===== src/rtl/pic_pkg.sv =====
`default_nettype none
// ============================================================================
// Module   : pic_pkg
// Brief    : Register addresses, command codes, read selects and FSM states
//            shared by the interrupt-controller core and its resolver.
// Revision : 1.0
// ============================================================================
package pic_pkg;

    localparam logic [1:0] ADDR_INIT = 2'd0;
    localparam logic [1:0] ADDR_IMR  = 2'd1;
    localparam logic [1:0] ADDR_CMD  = 2'd2;
    localparam logic [1:0] ADDR_MODE = 2'd3;

    localparam logic [2:0] OP_ROT_AEOI_CLR = 3'b000;
    localparam logic [2:0] OP_NS_EOI       = 3'b001;
    localparam logic [2:0] OP_NOP          = 3'b010;
    localparam logic [2:0] OP_S_EOI        = 3'b011;
    localparam logic [2:0] OP_ROT_AEOI_SET = 3'b100;
    localparam logic [2:0] OP_ROT_NS_EOI   = 3'b101;
    localparam logic [2:0] OP_SET_PRIO     = 3'b110;
    localparam logic [2:0] OP_ROT_S_EOI    = 3'b111;

    localparam logic [1:0] RSEL_IRR = 2'b10;
    localparam logic [1:0] RSEL_ISR = 2'b11;

    localparam logic [1:0] ST_IDLE = 2'd0;
    localparam logic [1:0] ST_ACK1 = 2'd1;
    localparam logic [1:0] ST_ACK2 = 2'd2;

    // Rank 0 is the channel just after the lowest-priority pointer.
    function automatic int prio_rank(input int id, input int ptr, input int n);
        return (id - ptr - 1 + 2 * n) % n;
    endfunction

endpackage
`default_nettype wire


===== src/rtl/pic_ctrl_core_if.sv =====
`default_nettype none
// ============================================================================
// Module   : pic_ctrl_core_if
// Brief    : CPU register bus plus interrupt-acknowledge handshake.
// Revision : 1.0
// ============================================================================
interface pic_ctrl_core_if #(
    parameter int DATA_W = 16,
    parameter int VEC_W  = 8
);
    logic              wr_en;
    logic              rd_en;
    logic [1:0]        addr;
    logic [DATA_W-1:0] wdata;
    logic [DATA_W-1:0] rdata;
    logic              inta_n;
    logic              int_out;
    logic [VEC_W-1:0]  vec_out;
    logic              vec_valid;

    modport master (
        output wr_en, rd_en, addr, wdata, inta_n,
        input  rdata, int_out, vec_out, vec_valid
    );

    modport slave (
        input  wr_en, rd_en, addr, wdata, inta_n,
        output rdata, int_out, vec_out, vec_valid
    );
endinterface
`default_nettype wire


===== src/rtl/pic_priority_resolver.sv =====
`default_nettype none
// ============================================================================
// Module   : pic_priority_resolver
// Brief    : Rotating-priority picker: highest set request after the pointer.
// Revision : 1.0
// ============================================================================
module pic_priority_resolver #(
    parameter int NUM_IRQ = 8,
    parameter int ID_W    = $clog2(NUM_IRQ)
) (
    input  wire logic [NUM_IRQ-1:0] req,
    input  wire logic [ID_W-1:0]    ptr,
    output logic                    valid,
    output logic [ID_W-1:0]         id
);

    // Walk from lowest to highest rank so the last hit is the winner.
    always_comb begin
        int idx;
        idx   = 0;
        valid = 1'b0;
        id    = '0;
        for (int k = NUM_IRQ; k >= 1; k--) begin
            idx = (int'(ptr) + k) % NUM_IRQ;
            if (req[idx[ID_W-1:0]]) begin
                valid = 1'b1;
                id    = idx[ID_W-1:0];
            end
        end
    end

endmodule
`default_nettype wire


===== src/rtl/pic_ctrl_core.sv =====
`default_nettype none
// ============================================================================
// Module   : pic_ctrl_core
// Brief    : 8259-style interrupt controller core for NUM_IRQ channels.
// Revision : 1.0
// ============================================================================
module pic_ctrl_core
    import pic_pkg::*;
#(
    parameter int NUM_IRQ = 8,
    parameter int DATA_W  = 16,
    parameter int VEC_W   = 8,
    parameter int ID_W    = $clog2(NUM_IRQ)
) (
    input  wire logic               clk,
    input  wire logic               rst_n,
    input  wire logic [NUM_IRQ-1:0] irq_in,
    pic_ctrl_core_if.slave          bus
);

    logic [NUM_IRQ-1:0]    irr_q, irr_d, isr_q, isr_d, imr_q, imr_d, irq_prev_q;
    logic [VEC_W-ID_W-1:0] base_q, base_d;
    logic [ID_W-1:0]       ptr_q, ptr_d, id_q, id_d;
    logic [DATA_W-1:0]     rdata_q, rdata_d;
    logic [VEC_W-1:0]      vec_out_q, vec_out_d;
    logic [1:0]            read_sel_q, read_sel_d, state_q, state_d;
    logic int_out_q, int_out_d, vec_valid_q, vec_valid_d, spurious_q, spurious_d;
    logic ltim_q, ltim_d, aeoi_q, aeoi_d, rot_aeoi_q, rot_aeoi_d, inta_q;

    logic                  w_pend_valid, w_isr_valid, w_ack1_go, w_ack2_go;
    logic [ID_W-1:0]       w_pend_id, w_isr_id, w_cmd_id;
    logic [NUM_IRQ-1:0]    w_pend_req, w_grant_mask, w_irq_rise;
    logic                  w_inta_fall, w_inta_rise, w_init_wr, w_cmd_wr, w_unused_ok;
    logic [2:0]            w_op;

    assign w_pend_req  = irr_q & ~imr_q;
    assign w_irq_rise  = irq_in & ~irq_prev_q;
    assign w_inta_fall = inta_q & ~bus.inta_n;
    assign w_inta_rise = ~inta_q & bus.inta_n;
    assign w_init_wr   = bus.wr_en && (bus.addr == ADDR_INIT);
    assign w_cmd_wr    = bus.wr_en && (bus.addr == ADDR_CMD);
    assign w_op        = bus.wdata[7:5];
    assign w_cmd_id    = bus.wdata[ID_W-1:0];
    assign w_unused_ok = &{1'b0, bus.wdata};
    assign w_grant_mask = (w_ack1_go && w_pend_valid) ? (NUM_IRQ'(1) << w_pend_id) : '0;

    pic_priority_resolver #(.NUM_IRQ(NUM_IRQ), .ID_W(ID_W)) u_pend_res (
        .req(w_pend_req), .ptr(ptr_q), .valid(w_pend_valid), .id(w_pend_id)
    );

    pic_priority_resolver #(.NUM_IRQ(NUM_IRQ), .ID_W(ID_W)) u_isr_res (
        .req(isr_q), .ptr(ptr_q), .valid(w_isr_valid), .id(w_isr_id)
    );

    always_ff @(posedge clk or negedge rst_n) begin
        if (!rst_n) state_q <= ST_IDLE;
        else        state_q <= state_d;
    end

    always_comb begin
        state_d = state_q;
        case (state_q)
            ST_IDLE: if (w_inta_fall) state_d = ST_ACK1;
            ST_ACK1: if (w_inta_fall) state_d = ST_ACK2;
            ST_ACK2: if (w_inta_rise) state_d = ST_IDLE;
            default: state_d = ST_IDLE;
        endcase
        if (w_init_wr) state_d = ST_IDLE;
    end

    // An init write in the same cycle as an acknowledge edge aborts the sequence.
    always_comb begin
        w_ack1_go = (state_q == ST_IDLE) && w_inta_fall && !w_init_wr;
        w_ack2_go = (state_q == ST_ACK1) && w_inta_fall && !w_init_wr;
    end

    always_comb begin
        irr_d = irr_q;  isr_d = isr_q;  imr_d = imr_q;  base_d = base_q;  ptr_d = ptr_q;
        ltim_d = ltim_q;  aeoi_d = aeoi_q;  rot_aeoi_d = rot_aeoi_q;  read_sel_d = read_sel_q;
        rdata_d = rdata_q;  vec_out_d = vec_out_q;  vec_valid_d = w_ack2_go;
        id_d = id_q;  spurious_d = spurious_q;  int_out_d = 1'b0;

        if (ltim_q) irr_d = irq_in;
        else        irr_d = (irr_q & ~w_grant_mask) | w_irq_rise;

        if (w_cmd_wr) begin
            case (w_op)
                OP_NS_EOI:       if (w_isr_valid) isr_d[w_isr_id] = 1'b0;
                OP_ROT_NS_EOI:   if (w_isr_valid) begin
                                     isr_d[w_isr_id] = 1'b0;
                                     ptr_d = w_isr_id;
                                 end
                OP_S_EOI:        if (int'(w_cmd_id) < NUM_IRQ) isr_d[w_cmd_id] = 1'b0;
                OP_ROT_S_EOI:    if (int'(w_cmd_id) < NUM_IRQ) begin
                                     isr_d[w_cmd_id] = 1'b0;
                                     ptr_d = w_cmd_id;
                                 end
                OP_SET_PRIO:     if (int'(w_cmd_id) < NUM_IRQ) ptr_d = w_cmd_id;
                OP_ROT_AEOI_SET: rot_aeoi_d = 1'b1;
                OP_ROT_AEOI_CLR: rot_aeoi_d = 1'b0;
                default:         ;
            endcase
        end

        // Grant is applied after any EOI so a same-bit set wins.
        if (w_ack1_go) begin
            id_d       = w_pend_valid ? w_pend_id : ID_W'(NUM_IRQ - 1);
            spurious_d = ~w_pend_valid;
        end
        isr_d = isr_d | w_grant_mask;

        if (w_ack2_go) begin
            vec_out_d = {base_q, id_q};
            if (aeoi_q && !spurious_q) begin
                isr_d[id_q] = 1'b0;
                if (rot_aeoi_q) ptr_d = id_q;
            end
        end

        if (bus.wr_en && bus.addr == ADDR_IMR) imr_d = bus.wdata[NUM_IRQ-1:0];
        if (bus.wr_en && bus.addr == ADDR_MODE) begin
            ltim_d     = bus.wdata[0];
            aeoi_d     = bus.wdata[1];
            read_sel_d = bus.wdata[3:2];
        end

        if (bus.rd_en) begin
            if (bus.addr == ADDR_IMR)        rdata_d = DATA_W'(imr_q);
            else if (read_sel_q == RSEL_ISR) rdata_d = DATA_W'(isr_q);
            else                             rdata_d = DATA_W'(irr_q);
        end

        if (!w_ack1_go && w_pend_valid)
            int_out_d = !w_isr_valid ||
                        (prio_rank(int'(w_pend_id), int'(ptr_q), NUM_IRQ) <
                         prio_rank(int'(w_isr_id),  int'(ptr_q), NUM_IRQ));

        if (w_init_wr) begin
            base_d     = bus.wdata[VEC_W-1:ID_W];
            irr_d      = '0;
            isr_d      = '0;
            imr_d      = '0;
            rot_aeoi_d = 1'b0;
            ptr_d      = ID_W'(NUM_IRQ - 1);
            int_out_d  = 1'b0;
        end
    end

    always_ff @(posedge clk or negedge rst_n) begin
        if (!rst_n) begin
            irr_q <= '0;  isr_q <= '0;  imr_q <= '0;  irq_prev_q <= '0;  base_q <= '0;
            ptr_q <= ID_W'(NUM_IRQ - 1);  id_q <= '0;  rdata_q <= '0;  vec_out_q <= '0;
            read_sel_q <= RSEL_IRR;  int_out_q <= 1'b0;  vec_valid_q <= 1'b0;
            spurious_q <= 1'b0;  ltim_q <= 1'b0;  aeoi_q <= 1'b0;  rot_aeoi_q <= 1'b0;
            inta_q <= 1'b1;
        end else begin
            irr_q <= irr_d;  isr_q <= isr_d;  imr_q <= imr_d;  irq_prev_q <= irq_in;
            base_q <= base_d;  ptr_q <= ptr_d;  id_q <= id_d;  rdata_q <= rdata_d;
            vec_out_q <= vec_out_d;  read_sel_q <= read_sel_d;  int_out_q <= int_out_d;
            vec_valid_q <= vec_valid_d;  spurious_q <= spurious_d;  ltim_q <= ltim_d;
            aeoi_q <= aeoi_d;  rot_aeoi_q <= rot_aeoi_d;  inta_q <= bus.inta_n;
        end
    end

    assign bus.rdata     = rdata_q;
    assign bus.int_out   = int_out_q;
    assign bus.vec_out   = vec_out_q;
    assign bus.vec_valid = vec_valid_q;

endmodule
`default_nettype wire


===== src/flat_wrapper.sv =====
// flat-port wrapper written by rule: the top's interface ports become plain ports
module pic_ctrl_core_flat import pic_pkg::*;
#(
    parameter int NUM_IRQ = 8,
    parameter int DATA_W  = 16,
    parameter int VEC_W   = 8,
    parameter int ID_W    = $clog2(NUM_IRQ)
)
  (clk, rst_n, irq_in, bus_wr_en, bus_rd_en, bus_addr, bus_wdata, bus_inta_n, bus_rdata, bus_int_out, bus_vec_out, bus_vec_valid);
  pic_ctrl_core_if #(.DATA_W(DATA_W), .VEC_W(VEC_W)) bus_i ();
  input  wire logic clk;
  input  wire logic rst_n;
  input  wire logic [NUM_IRQ-1:0] irq_in;
  input wire logic [$bits(bus_i.wr_en)-1:0] bus_wr_en;
  input wire logic [$bits(bus_i.rd_en)-1:0] bus_rd_en;
  input wire logic [$bits(bus_i.addr)-1:0] bus_addr;
  input wire logic [$bits(bus_i.wdata)-1:0] bus_wdata;
  input wire logic [$bits(bus_i.inta_n)-1:0] bus_inta_n;
  output wire logic [$bits(bus_i.rdata)-1:0] bus_rdata;
  output wire logic [$bits(bus_i.int_out)-1:0] bus_int_out;
  output wire logic [$bits(bus_i.vec_out)-1:0] bus_vec_out;
  output wire logic [$bits(bus_i.vec_valid)-1:0] bus_vec_valid;
  assign bus_i.wr_en = bus_wr_en;
  assign bus_i.rd_en = bus_rd_en;
  assign bus_i.addr = bus_addr;
  assign bus_i.wdata = bus_wdata;
  assign bus_i.inta_n = bus_inta_n;
  assign bus_rdata = bus_i.rdata;
  assign bus_int_out = bus_i.int_out;
  assign bus_vec_out = bus_i.vec_out;
  assign bus_vec_valid = bus_i.vec_valid;
  pic_ctrl_core #(.NUM_IRQ(NUM_IRQ), .DATA_W(DATA_W), .VEC_W(VEC_W), .ID_W(ID_W)) u_core (.clk(clk), .rst_n(rst_n), .irq_in(irq_in), .bus(bus_i));
endmodule

===== config.mk =====
export PLATFORM = ihp-sg13g2
export DESIGN_NAME = pic_ctrl_core_flat
export DESIGN_NICKNAME = d
export VERILOG_FILES = /design/src/rtl/pic_pkg.sv /design/src/rtl/pic_ctrl_core_if.sv /design/src/rtl/pic_priority_resolver.sv /design/src/rtl/pic_ctrl_core.sv /design/src/flat_wrapper.sv
export SDC_FILE = /design/constraint.sdc
export NUM_CORES = 1
export LEC_CHECK = 0
export BUFFER_PORTS_ARGS = -buffer_cell sg13g2_buf_2
export CORE_ASPECT_RATIO = 0.6
export CORE_MARGIN = 35
export CORE_UTILIZATION = 55
export DETAILED_ROUTE_END_ITERATION = 8
export PLACE_DENSITY = 0.78
export SLEW_MARGIN = 0
export SYNTH_ARGS = -nofsm -noshare
export SYNTH_HDL_FRONTEND = slang
export SYNTH_SLANG_ARGS = --single-unit

===== constraint.sdc =====
create_clock -name clk -period 1.9 [get_ports clk]
set_input_delay 0.19 -clock clk [delete_from_list [all_inputs] [get_ports clk]]
set_output_delay 0.19 -clock clk [all_outputs]
set_load 0.005 [all_outputs]

* Word level (Yosys, flattened, before mapping)
Cells that the tools add are included.
** Storage, ports and cells
- Logic and storage cells :: 217
- Bits in registers :: 78
- Output and inout port bits :: 26
** Cells by class
- Shift operators :: 1
- Equality and inequality tests :: 15
- Reduce and logical (&&, ||, !) cells :: 32
- Bitwise gates (word level) :: 21
- Multiplexer cells :: 101
- Add/sub/neg operators :: 14
- Magnitude comparators :: 15
** Operator list (count)
- two-way mux 8 bit :: 11
- two-way mux 3 bit :: 23
- adder 32 x 6 -> 32 bit (second input constant) :: 2
- subtractor 32 x 2 -> 32 bit (second input constant) :: 2
- bitwise AND 8 bit :: 6
- binary-select mux 1 bit (select 3 bit) :: 16
- NOT 8 bit :: 6
- less-than comparator 3 x 4 -> 1 bit (second input constant) :: 11
- two-way mux 1 bit :: 39
- two-way mux 16 bit :: 1
- bitwise OR 8 bit :: 2
- one-hot mux 8 bit (2 select lines) :: 1
- logical AND 1 bit :: 14
- adder 3 bit (second input constant) :: 4
- equality test 3 bit (second input constant) :: 4
- demux 1 bit (select 3 bit) :: 3
- >= comparator 3 x 1 -> 1 bit (second input constant) :: 3
- inequality test 3 x 1 -> 1 bit (second input constant) :: 3
- equality test 2 bit (second input constant) :: 4
- two-way mux 2 bit :: 4
- left shift 1 x 3 -> 8 bit (first input constant) :: 1
- subtractor 3 x 3 -> 4 bit :: 2
- adder 3 x 1 -> 3 bit (second input constant) :: 2
- adder 3 x 2 -> 3 bit (second input constant) :: 2
- 19 further kinds :: 33

* Longest topological paths before layout
Gate-level depths: netlist of the first run.
- Depth after elaboration :: 25
- Mapped depth :: 15
- Gate-level depth less buffers :: 11

* Cells and area by module
Synthesis of the first run repeated with hierarchy kept, for this count alone.
** Second synthesis, totals
- Cells, all modules :: 712
- Area total of the unflattened synthesis :: 10692.9 um2
** Modules (own cells, without submodules)
- pic_ctrl_core :: cells an instance 390, sequential area each 3429.2 um2, area each 6622.0 um2, instances 1
- pic_priority_resolver :: cells an instance 161, sequential area each 0.0 um2, area each 2035.5 um2, instances 2

* Worst setup path after synthesis of the first run
OpenSTA, ideal clock, no wires.
- Path type :: flip-flop to flip-flop
- Start :: register u_core.ptr_q[0]
- End :: register u_core.int_out_q, in the netlist u_core.bus.int_out
- Slack :: -106 ps
- Data arrival time :: 1868 ps
- Required time :: 1762 ps
- Setup time :: 138 ps
- Stages on the path, launching flop included :: 14
- Cells stage by stage :: dfrbpq_1 -> buf_16 -> and2_1 -> buf_8 -> xnor2_1 -> mux2_2 -> or3_1 -> a21oi_1 -> a21o_2 -> a21oi_2 -> a221oi_1 -> xor2_1 -> a21oi_1 -> a221oi_1
** On the way
- Cells in the longest elaborated chain, start to end :: 20
- Elaborated cells on any way between the ends :: 88
** Ends and longest elaborated chain
- from (decl) :: RTL line pic_ctrl_core.sv:23 : logic [ID_W-1:0] ptr_q, ptr_d, id_q, id_d;
- from (signal assigned) :: RTL line pic_ctrl_core.sv:158 : base_q <= base_d; ptr_q <= ptr_d; id_q <= id_d; rdata_q <= rdata_d;
- adder 3 x 1 -> 3 bit :: RTL line pic_priority_resolver.sv:24 : idx = (int'(ptr) + k) % NUM_IRQ;
- binary-select mux 1 bit (select 3 bit) :: RTL line pic_priority_resolver.sv:25 : if (req[idx[ID_W-1:0]]) begin
- two-way mux 1 bit (not written as such) :: RTL line pic_priority_resolver.sv:25
- two-way mux 3 bit (8 in a row) :: RTL line pic_priority_resolver.sv:25
- subtractor 3 x 3 -> 4 bit :: RTL line pic_pkg.sv:33 : return (id - ptr - 1 + 2 * n) % n;
- subtractor 32 x 2 -> 32 bit :: RTL line pic_pkg.sv:33
- adder 32 x 6 -> 32 bit :: RTL line pic_pkg.sv:33
- OR reduction 3 bit (no line)
- bitwise AND 1 bit (no line)
- less-than comparator 4 bit :: RTL line pic_ctrl_core.sv:135 : (prio_rank(int'(w_pend_id), int'(ptr_q), NUM_IRQ) <
- logical OR 1 bit :: RTL line pic_ctrl_core.sv:134 : int_out_d = !w_isr_valid ||
- two-way mux 1 bit * :: RTL line pic_ctrl_core.sv:133 : if (!w_ack1_go && w_pend_valid)
- two-way mux 1 bit * :: RTL line pic_ctrl_core.sv:138 : if (w_init_wr) begin
- net u_core.int_out_d :: RTL line pic_ctrl_core.sv:27 : logic int_out_q, int_out_d, vec_valid_q, vec_valid_d, spurious_q, spurious_d;
- to (signal assigned) :: RTL line pic_ctrl_core.sv:159 : vec_out_q <= vec_out_d; read_sel_q <= read_sel_d; int_out_q <= int_out_d;
- to (decl) :: RTL line pic_ctrl_core.sv:27
The timed path passes the listed nets; every way through them passes the cells marked *. The select of a mux whose other input is x is not followed.
A chain may end at the register's enable or synchronous reset.

* Final worst setup path of the first run
- Start :: register u_core.ptr_q[0]
- End :: register u_core.isr_q[5]
** On the way
- Cells in the longest elaborated chain, start to end :: 25
- Elaborated cells on any way between the ends :: 90
** Ends and longest elaborated chain
- adder 3 x 1 -> 3 bit :: RTL line pic_priority_resolver.sv:24
- binary-select mux 1 bit (select 3 bit) :: RTL line pic_priority_resolver.sv:25
- two-way mux 1 bit (not written as such) :: RTL line pic_priority_resolver.sv:25
- two-way mux 3 bit (8 in a row) :: RTL line pic_priority_resolver.sv:25
- less-than comparator 3 x 4 -> 1 bit (not written as such) / >= comparator 3 x 1 -> 1 bit (equally long branches) :: RTL line pic_ctrl_core.sv:88, pic_ctrl_core.sv:90
- logical AND 1 bit (not written as such) :: RTL line pic_ctrl_core.sv:88, pic_ctrl_core.sv:90
- two-way mux 1 bit (not written as such) :: RTL line pic_ctrl_core.sv:88, pic_ctrl_core.sv:90
- demux 1 bit (select 3 bit) :: RTL line pic_ctrl_core.sv:88, pic_ctrl_core.sv:90
- [3 not listed]
- one-hot mux 8 bit (2 select lines) :: RTL line pic_ctrl_core.sv:87 : case (w_op)
- two-way mux 8 bit :: RTL line pic_ctrl_core.sv:86 : if (w_cmd_wr) begin
- bitwise OR 8 bit * :: RTL line pic_ctrl_core.sv:110 : isr_d = isr_d | w_grant_mask;
- bitwise AND 8 bit (no line)
- two-way mux 8 bit :: RTL line pic_ctrl_core.sv:114 : if (aeoi_q && !spurious_q) begin
- two-way mux 8 bit * :: RTL line pic_ctrl_core.sv:112 : if (w_ack2_go) begin
- two-way mux 8 bit * :: RTL line pic_ctrl_core.sv:138
- net u_core.isr_d[5] :: RTL line pic_ctrl_core.sv:21 : logic [NUM_IRQ-1:0] irr_q, irr_d, isr_q, isr_d, imr_q, imr_d, irq_prev_q;
- to (signal assigned) :: RTL line pic_ctrl_core.sv:157 : irr_q <= irr_d; isr_q <= isr_d; imr_q <= imr_d; irq_prev_q <= irq_in;
- to (decl) :: RTL line pic_ctrl_core.sv:21
Marks and branches as above.

==> impl_metrics.ini, run 1 <==
[pwr]
power.net_switching_mw = 3.59
power_report.internal_total_mw = 6.37
power.share.clock = 0.182
sw_frac_of_total = 0.360
power.combinational.fraction = 0.545
pwr-share-seq = 0.273
fin_total_pwr_mw = 9.97
peakVddDrop_mv = 9.00
pwrdens_nw_per_um2 = 738
leakage_nw = 402

[yosys]
synth.top_cells.by_count = 78 x sg13g2_o21ai_1, 70 x sg13g2_dfrbpq_1, 61 x sg13g2_a21oi_1, 61 x sg13g2_nand2_1, 57 x sg13g2_mux2_1
synthDistinctLibCells = 37
yosysMostFrequentCell = sg13g2_o21ai_1
synthFlopType = sg13g2_dfrbpq_1
synth_mux_area_frac = 0.169
synth_comb_area_leader = simple AND/OR/NAND/NOR gates
syn_inst_count = 713
synth-compound-area-share = 0.186
synth_top_cell_by_area = sg13g2_dfrbpq_1
synth_xor_area_frac = 0.0127
synth_simple_gate_area_frac = 0.217
synth_area_leaders = sg13g2_dfrbpq_1 33%, sg13g2_mux2_1 10%, sg13g2_o21ai_1 6.9%, sg13g2_mux4_1 6.3%, sg13g2_a21oi_1 5.4%
seq_area_frac_synth = 0.332
synth_area_per_cell_sq_um = 14.5
syn_area_sq_um = 10300
synth_largest_type_area_fraction = 0.332
synth.yosys.warnings = 1
ys_ff_latch = 70

[global_routing]
grt_use_total = 0.0884
grt_max_degree = 17
grt_pass1_wl_mm = 45.2
antenna_violations_before_repair = 0
gr-total-overflow = 0
grt_pass1_vias = 6381

[routing]
detailedRoute.firstPassIterationCount = 7
number_of_nets_with_antenna_violations_after_detailed_routing = 0
avgRoutedWirePerCell_microns = 32.1
route.vias.total = 6665
detail_route.wirelength_mm = 31.3
via_per_inst = 6.84
drcViolationCount = 0
dr.first_iter.drc_count = 567

[clock_network]
htreeDepth = 4
clock_sinks = 70
clkTransAtPathRegs_ns = 0.03
cts_root_buffer = sg13g2_buf_8
cts_made_buffers = 17
tritoncts = done
ctsLongestPathBuffers = 2
clk_latency_ns = 0.30

[timing]
transition_time_at_the_pin_with_the_least_slew_margin_ns = 0.345
final.period_utilization = 1.13
report.final.hold_viol_count = 0
setup_slack_ns = -0.252
maxClockFrequency_mhz = 465
setup_viol_count_final = 22
drv_slew = 0
pins_over_their_fanout_limit = 1
rsz0062_at_grt = true
finalCriticalPeriod_ns = 2.15
relSlewSlack = 0.862
worst_clock_skew_ns = 0.00915

[floorplan]
num_tap_cells = 0
placement_rows = 27
dieArea_sq_um = 43500
dieHeight_microns = 176
io_pins = 57
floorplan.initialDensity = 0.573
dieWidth_microns = 247
floorplan.core_area_sq_um = 18000

[critical_path]
cp_cell_sequence = buf_8, inv_8, buf_2, buf_2, buf_2, nor3_1, o21ai_1, nand4_1, o21ai_1, and2_2, inv_1, and2_1, a21oi_1, o21ai_1, a221oi_1
worst-endpoint-required_ns = 2.04
slowest_cell_on_the_critical_path = sg13g2_dfrbpq_2
worst_path_largest_cell_delay_ns = 0.21
crit_arrival_ns = 2.29
critical_path.endpoint_type = flip-flop
timing.critical_path.fanout_max = 7
critical_path.top_delay_family = compound AO/OA/AOI/OAI gates
cp.buffers_inverters = 6
register_to_register_setup_slack_ns = -0.25
path_class = reg -> reg
cp-start-kind = flip-flop

[place]
final_weighted_congestion_in_routability_driven_placement = 0.536
hpwl_mm = 22.4
number_of_i_o_port_buffers = 40

[run_status]
failing_checks = max-fanout violations, negative setup slack
outcome = finished with violations

[finish]
flow.area_growth_from_synthesis_pct = 30.9
fin_nets = 997
drive_gt1_frac = 0.199
final_core_util = 0.749
diodes = 0

[job]
max_cap_viol_count = 0

[min_path]
hold_class = in -> reg
[final timing paths]
kind,depth (start not counted),end,startpoint
setup / recovery,15,u_core.isr_q[5],u_core.ptr_q[0]
min in group asynchronous,1,u_core.irr_q[1],rst_n
hold / removal,2,u_core.inta_q,bus_inta_n
hold reg to reg,2,u_core.bus.vec_out[1],u_core.bus.vec_out[1]
max in group asynchronous,4,u_core.irq_prev_q[7],rst_n
setup reg to reg,15,u_core.isr_q[5],u_core.ptr_q[0]
[cells in the final DEF (no fill, tap or decap), types with 26 or more instances in the layout]
cell type        instances
sg13g2_a21oi_1          46
sg13g2_o21ai_1          78
sg13g2_nand2_1          53
sg13g2_mux2_1           51
sg13g2_buf_2            80
sg13g2_nor2_1           49
sg13g2_dfrbpq_1         65
sg13g2_buf_1           185
sg13g2_inv_1            39
sg13g2_nand2b_1         28
sg13g2_nor2b_1          26
[registers in the layout, indices dropped and copies added, names as in the netlist, 2 cells and up]
name and flops:
u_core.bus.rdata 8, u_core.isr_q 8, u_core.irq_prev_q 8, u_core.irr_q 8
u_core.state_q 2, u_core.bus.vec_out 8, u_core.read_sel_q 2, u_core.ptr_q 3
u_core.base_q 5, u_core.id_q 3, u_core.imr_q 8
[area by class of cell]
type	instances	area, sq um
repair buffers	297	2750
fillers	753	4520
clock buffers	17	749
clock inverters	10	54.4
multi-input cells	539	6270
flip-flops and latches	70	3440
inverters	33	201
tie cells	8	58.1
[worst register-to-register path, delay by kind of cell, from the launching register on]
family | cells | stage delay [ns]
AOI/OAI and AO/OA | 5 | 0.62
buffers and inverters | 6 | 0.61
DFF | 1 | 0.21
and+or+nand+nor | 4 | 0.54
[stage by stage]
| step | TNS, ns | instance area, sq um | std cells | worst slack, ns | hold WS [ns] |
|---|---|---|---|---|---|
| after floorplan | -0.0568 | 10400 | 720 | -0.0568 | 0.222 |
| after global placement | -2.14 | 11700 | 895 | -0.191 | 0.272 |
| after detailed placement | -3.46 | 11700 | 895 | -0.277 | 0.276 |
| after CTS | -2.50 | 13100 | 957 | -0.220 | 0.0252 |
| after global routing | -6.13 | 13500 | 974 | -0.347 | 0.0411 |
| final | -3.93 | 13500 | 974 | -0.252 | 0.0515 |
[power groups by stage]
stage / clock, mW / sequential, mW / combinational, mW
after global placement: 0 / 2.70 / 4.09
after global routing: 1.88 / 2.74 / 5.76
after floorplan: 0 / 2.61 / 2.86
after CTS: 1.82 / 2.70 / 4.80
final: 1.81 / 2.72 / 5.43
after detailed placement: 0 / 2.71 / 4.29
[metal layers]
metal / routed length, microns / global-route usage / up-vias
Metal4: 2730 / 0.00374 / 16
Metal1: - / - / 3075
Metal2: 14500 / 0.208 / 3116
Metal3: 14000 / 0.148 / 458
Metal5: 93 / 0 / -
[cells by family after synthesis]
family | count (synthesis)
flip-flops | 70
AO/OA/AOI/OAI | 190
XOR/XNOR | 9
multiplexers | 77
other | 1
AND/OR/NAND/NOR | 263
buffers and inverters | 103
[what timing repair did]
action,4_1_cts,5_1_grt
hold buffers,8,0
setup endpoints to repair,21,22
setup buffers,28,24
pin swaps,32,53
gates resized for setup,49,53
endpoints found under the hold margin,8,0
Note: power is estimated with default switching activity, not from simulation.
==> inputs of run 2 (changes only) <==
--- a/config.mk
+++ b/config.mk
@@ -6,7 +6,6 @@
 export NUM_CORES = 1
 export LEC_CHECK = 0
 export BUFFER_PORTS_ARGS = -buffer_cell sg13g2_buf_2
-export CORE_ASPECT_RATIO = 0.6
 export CORE_MARGIN = 35
 export CORE_UTILIZATION = 55
 export DETAILED_ROUTE_END_ITERATION = 8
==> run 2 against run 1 <==
Against the previous run: critical path depth is 2 lower; sequential share of layout area increased by 0.89 points; hold slack got worse by 0.026 ns; via count barely moved; final cell count is 1.8% higher; the flow still finishes with violations (max-fanout violations, negative setup slack); total power shrank 11%; clock skew is 0.0041 ns lower; worst setup slack better by 0.10 ns; wire length fell by 13%; die area down 1.4%; largest power group unchanged; global-route usage shrank 0.98 points.
==> impl_metrics.ini, run 2 (synthesis gave the netlist of run 1 again) <==
[pwr]
fin_total_pwr_mw = 8.90
pwrdens_nw_per_um2 = 681
leakage_nw = 419
peakVddDrop_mv = 11.4

[run_status]
outcome = finished with violations
failing_checks = max-fanout violations, negative setup slack

[clock_network]
clock_sinks = 70
htreeDepth = 4
tritoncts = done
ctsLongestPathBuffers = 2
clk_latency_ns = 0.33
clkTransAtPathRegs_ns = 0.03
cts_root_buffer = sg13g2_buf_4
cts_made_buffers = 17

[timing]
setup_viol_count_final = 20
report.final.hold_viol_count = 0
transition_time_at_the_pin_with_the_least_slew_margin_ns = 0.296
maxClockFrequency_mhz = 488
finalSetupTns_ns = -1.98
final.period_utilization = 1.08
rsz0062_at_grt = true
pins_over_their_fanout_limit = 1
drv_slew = 0
worst_clock_skew_ns = 0.00502
finalCriticalPeriod_ns = 2.05
setup_slack_ns = -0.149
relSlewSlack = 0.882

[min_path]
hold_depth = 2
hold_start = bus_wdata[3]
min_to = u_core.read_sel_q[1]
hold_class = in -> reg

[critical_path]
worst-r2r-cell-count = 13
cp-start-kind = flip-flop
reg2reg_launch_point = u_core.ptr_q[1]
crit_arrival_ns = 2.22
critical_path.endpoint_type = flip-flop
path_class = reg -> reg
worst-endpoint-required_ns = 2.07
register_to_register_setup_slack_ns = -0.15
critical_path.reg2reg.endpoint = u_core.isr_q[7]
timing.critical_path.fanout_max = 8

[routing]
number_of_nets_with_antenna_violations_after_detailed_routing = 0
detailedRoute.firstPassIterationCount = 5
avgRoutedWirePerCell_microns = 27.3
via_per_inst = 6.72
dr.first_iter.drc_count = 633
route.vias.total = 6669
drcViolationCount = 0
detail_route.wirelength_mm = 27.1

[place]
final_weighted_congestion_in_routability_driven_placement = 0.525
number_of_i_o_port_buffers = 40
place_ws_ns = -0.227
hpwl_mm = 20.5

[floorplan]
placement_rows = 35
dieHeight_microns = 207
floorplan.initialDensity = 0.570
floorplan.core_area_sq_um = 18100
num_tap_cells = 0
io_pins = 57
dieArea_sq_um = 42800
dieWidth_microns = 207

[finish]
diodes = 0
final_common_cell = sg13g2_buf_1
drive_gt1_frac = 0.178
layout_common_cells = 208 x sg13g2_buf_1, 83 x sg13g2_buf_2, 78 x sg13g2_o21ai_1, 62 x sg13g2_dfrbpq_1, 56 x sg13g2_a21oi_1
fin_nets = 1010
flow.area_growth_from_synthesis_pct = 26.7

[job]
max_cap_viol_count = 0

[global_routing]
grt_pass1_wl_mm = 39.3
grt_pass1_vias = 5991
antenna_violations_before_repair = 0
gr-total-overflow = 0
grt_use_total = 0.0786
grt_max_degree = 17
[run 2: cell types whose count changed in the layout (fill, tap and decap cells not counted), sizes merged]
cell,before,now
buf,306,323
dlygate4sd3,8,9
[run 2: repair_timing]
action                                 CTS  global route
setup endpoints to repair               21            23
resized for setup                       20            70
setup buffers                           18            21
endpoints found under the hold margin    9             0
pin swaps                               14            41
hold buffers                             9             0
[run 2: how the worst max path moves through the flow]
stage / from / end / slack, ns
2_1_floorplan: u_core.ptr_q[0] / u_core.bus.int_out / -0.06
5_1_grt: u_core.ptr_q[0] / u_core.bus.int_out / -0.29
3_3_place_gp: u_core.ptr_q[0] / u_core.isr_q[5] / -0.11
4_1_cts: u_core.irr_q[4] / u_core.bus.int_out / -0.16
3_5_place_dp: u_core.irr_q[4] / u_core.isr_q[5] / -0.23
6_report: u_core.ptr_q[1] / u_core.isr_q[7] / -0.15
[run 2: final cells by class]
| type | instances | area (sq um) |
|---|---|---|
| Multi-Input combinational cell | 539 | 6200 |
| Fill cell | 770 | 5020 |
| Sequential cell | 70 | 3440 |
| Timing Repair Buffer | 310 | 2690 |
| Clock buffer | 22 | 428 |
| Inverter | 33 | 205 |
| Tie cell | 8 | 58.1 |
| Clock inverter | 10 | 54.4 |
[run 2: report_power, final]
part | switching [mW] | internal (mW)
Clock | 0.429 | 0.679
Combinational | 2.62 | 2.49
Sequential | 0.196 | 2.49
Total | 3.24 | 5.66
[run 2: metal layers]
| metal | vias to the layer above | wire length [microns] | track usage |
|---|---|---|---|
| Metal5 | - | 36 | 0 |
| Metal4 | 6 | 2600 | 0.00808 |
| Metal3 | 452 | 11000 | 0.113 |
| Metal2 | 3106 | 13500 | 0.203 |
| Metal1 | 3105 | - | - |
[run 2: through the flow]
step           hold WS (ns)  cell area (sq um)  std cells   util
6_report             0.0256              13100        992  0.723
5_1_grt             0.00855              13100        992  0.723
4_1_cts              0.0128              12600        972  0.698
3_5_place_dp          0.276              11800        913  0.652
3_3_place_gp          0.274              11800        913  0.652
2_1_floorplan         0.222              10400        720      -
[run 2: critical path, cell delays in order, from the launching register on]
cell and delay (ns):
sg13g2_dfrbpq_2 0.22, sg13g2_buf_8 0.10, sg13g2_buf_2 0.14, sg13g2_nor2b_2 0.12, sg13g2_buf_1 0.09, sg13g2_a221oi_1 0.21
sg13g2_a221oi_1 0.14, sg13g2_o21ai_1 0.16, sg13g2_and2_2 0.18, sg13g2_inv_1 0.05, sg13g2_and2_1 0.09, sg13g2_a21oi_1 0.09
sg13g2_o21ai_1 0.10, sg13g2_a221oi_1 0.19
==> inputs of run 3 (changes only) <==
--- a/config.mk
+++ b/config.mk
@@ -7,9 +7,8 @@
 export LEC_CHECK = 0
 export BUFFER_PORTS_ARGS = -buffer_cell sg13g2_buf_2
 export CORE_MARGIN = 35
-export CORE_UTILIZATION = 55
+export CORE_UTILIZATION = 35
 export DETAILED_ROUTE_END_ITERATION = 8
-export PLACE_DENSITY = 0.78
 export SLEW_MARGIN = 0
 export SYNTH_ARGS = -nofsm -noshare
 export SYNTH_HDL_FRONTEND = slang
==> run 3 against run 2 <==
Against the previous run: the run still ends with max-fanout violations, negative setup slack unresolved; via count decreased by 9.1%; first-iteration DRC count down 51%; worst setup slack better by 0.029 ns; clock power is 60% higher; global-route usage is 2.1 points lower; maximum frequency grew 1.4%; critical path type unchanged; largest cell class unchanged.
==> impl_metrics.ini, run 3 (synthesis gave the netlist of run 1 again) <==
[run_status]
outcome = finished with violations
failing_checks = max-fanout violations, negative setup slack

[timing]
transition_time_at_the_pin_with_the_least_slew_margin_ns = 0.311
rsz0062_at_grt = true
setup_slack_ns = -0.119
worst_clock_skew_ns = 0.0120
maxClockFrequency_mhz = 495
relSlewSlack = 0.876
report.final.hold_viol_count = 0
drv_slew = 0
pins_over_their_fanout_limit = 1
finalCriticalPeriod_ns = 2.02
final.period_utilization = 1.06
holdWs_ns = 0.0334
setup_viol_count_final = 17

[global_routing]
grt_use_total = 0.0575
grt_pass1_vias = 6037
grt_pass1_wl_mm = 39.2
antenna_violations_before_repair = 0
grt_max_degree = 17
gr-total-overflow = 0

[routing]
detailedRoute.firstPassIterationCount = 7
metal3_length_mm = 11.0
route.vias.total = 6063
number_of_nets_with_antenna_violations_after_detailed_routing = 0
top_routing_layer_used = Metal5
avgRoutedWirePerCell_microns = 25.8
dr.first_iter.drc_count = 310
route.layer.metal2.wl_mm = 13.7
detail_route.wirelength_mm = 25.8
drcViolationCount = 0
route.metal4.wl_mm = 1.06
via_per_inst = 6.06

[pwr]
leakage_nw = 1010
peakVddDrop_mv = 8.74
fin_total_pwr_mw = 9.83
pwrdens_nw_per_um2 = 710

[critical_path]
timing.critical_path.fanout_max = 8
cp-start-kind = flip-flop
critical_path.endpoint_type = flip-flop
path_class = reg -> reg
crit_arrival_ns = 2.17
worst-endpoint-required_ns = 2.05

[finish]
drive_gt1_frac = 0.201
diodes = 0
layout.filler_cells = 1684
multi_input_area_sq_um = 6260
fin_area_sq_um = 13800
fin_nets = 1023
layout_common_cells = 207 x sg13g2_buf_1, 78 x sg13g2_o21ai_1, 72 x sg13g2_buf_2, 59 x sg13g2_dfrbpq_1
final_common_cell = sg13g2_buf_1
flow.area_growth_from_synthesis_pct = 34.0
final_core_util = 0.485
storage_element_area_sq_um = 3450

[clock_network]
cts_root_buffer = sg13g2_buf_8
clk_latency_ns = 0.30
tritoncts = done
ctsLongestPathBuffers = 2
cts_made_buffers = 17
clkTransAtPathRegs_ns = 0.03
htreeDepth = 4
clock_sinks = 70

[min_path]
hold_class = in -> reg

[place]
hpwl_mm = 20.4
placed_area_sq_um = 12000
number_of_i_o_port_buffers = 40
final_weighted_congestion_in_routability_driven_placement = 0.506
place_ws_ns = -0.205

[floorplan]
placement_rows = 44
dieHeight_microns = 242
num_tap_cells = 0
dieWidth_microns = 242
floorplan.initialDensity = 0.362
dieArea_sq_um = 58400
floorplan.core_area_sq_um = 28500
io_pins = 57

[job]
max_cap_viol_count = 0
==> run 3: final cells by class <==
| cell class | instances | share of cell area |
|---|---|---|
| Multi-Input combinational cell | 539 | 0.453 |
| Sequential cell | 70 | 0.249 |
| Clock buffer | 17 | 0.0542 |
| Tie cell | 8 | 0.00420 |
| Inverter | 33 | 0.0139 |
| Timing Repair Buffer | 323 | 0.222 |
| Clock inverter | 10 | 0.00393 |
==> run 3: metal layers <==
metal   vias up  track usage
Metal4        2      0.00154
Metal2     2759        0.143
Metal5        -            0
Metal3      171       0.0907
Metal1     3131            -
==> run 3: what timing repair did <==
item	in CTS	in global routing
hold buffers	8	0
setup buffers	30	22
endpoints found under the setup margin	20	23
pin swaps	39	57
endpoints found under the hold margin	8	0
resized for setup	59	67
==> run 3: stage by stage <==
stage | setup TNS (ns) | cells
6_report | -0.959 | 1000
5_1_grt | -3.76 | 1000
4_1_cts | -0.384 | 983
3_5_place_dp | -2.53 | 919
3_3_place_gp | -2.07 | 919
2_1_floorplan | -0.0568 | 720
==> run 3: final timing paths <==
path	startpoint	to	slack [ns]	cells past startpoint
worst max-delay path	u_core.ptr_q[2]	u_core.bus.int_out	-0.12	14
worst min-delay path	bus_inta_n	u_core.inta_q	0.03	2
worst max register to register	u_core.ptr_q[2]	u_core.bus.int_out	-0.12	14
worst min register to register	u_core.bus.vec_out[0]	u_core.bus.vec_out[0]	0.28	2
max in group asynchronous	rst_n	u_core.ptr_q[1]	1.25	3
min in group asynchronous	rst_n	u_core.imr_q[4]	0.14	1
==> run 3: critical path, cell delays in order (launching register included) <==
cell and delay [ns]:
sg13g2_dfrbpq_1 0.18, sg13g2_buf_8 0.10, sg13g2_buf_16 0.08, sg13g2_mux2_1 0.17, sg13g2_mux2_1 0.15, sg13g2_buf_1 0.07, sg13g2_mux2_1 0.11, sg13g2_or3_1 0.15
sg13g2_a21oi_1 0.07, sg13g2_a21o_2 0.15, sg13g2_a21oi_2 0.08, sg13g2_a221oi_1 0.19, sg13g2_xor2_1 0.18, sg13g2_a21oi_1 0.09, sg13g2_a221oi_1 0.12
==> run 3: where the power goes <==
part	internal [mW]	switching, mW	total [mW]
registers	2.50	0.189	2.69
clock network	1.27	0.510	1.78
logic	2.77	2.58	5.35
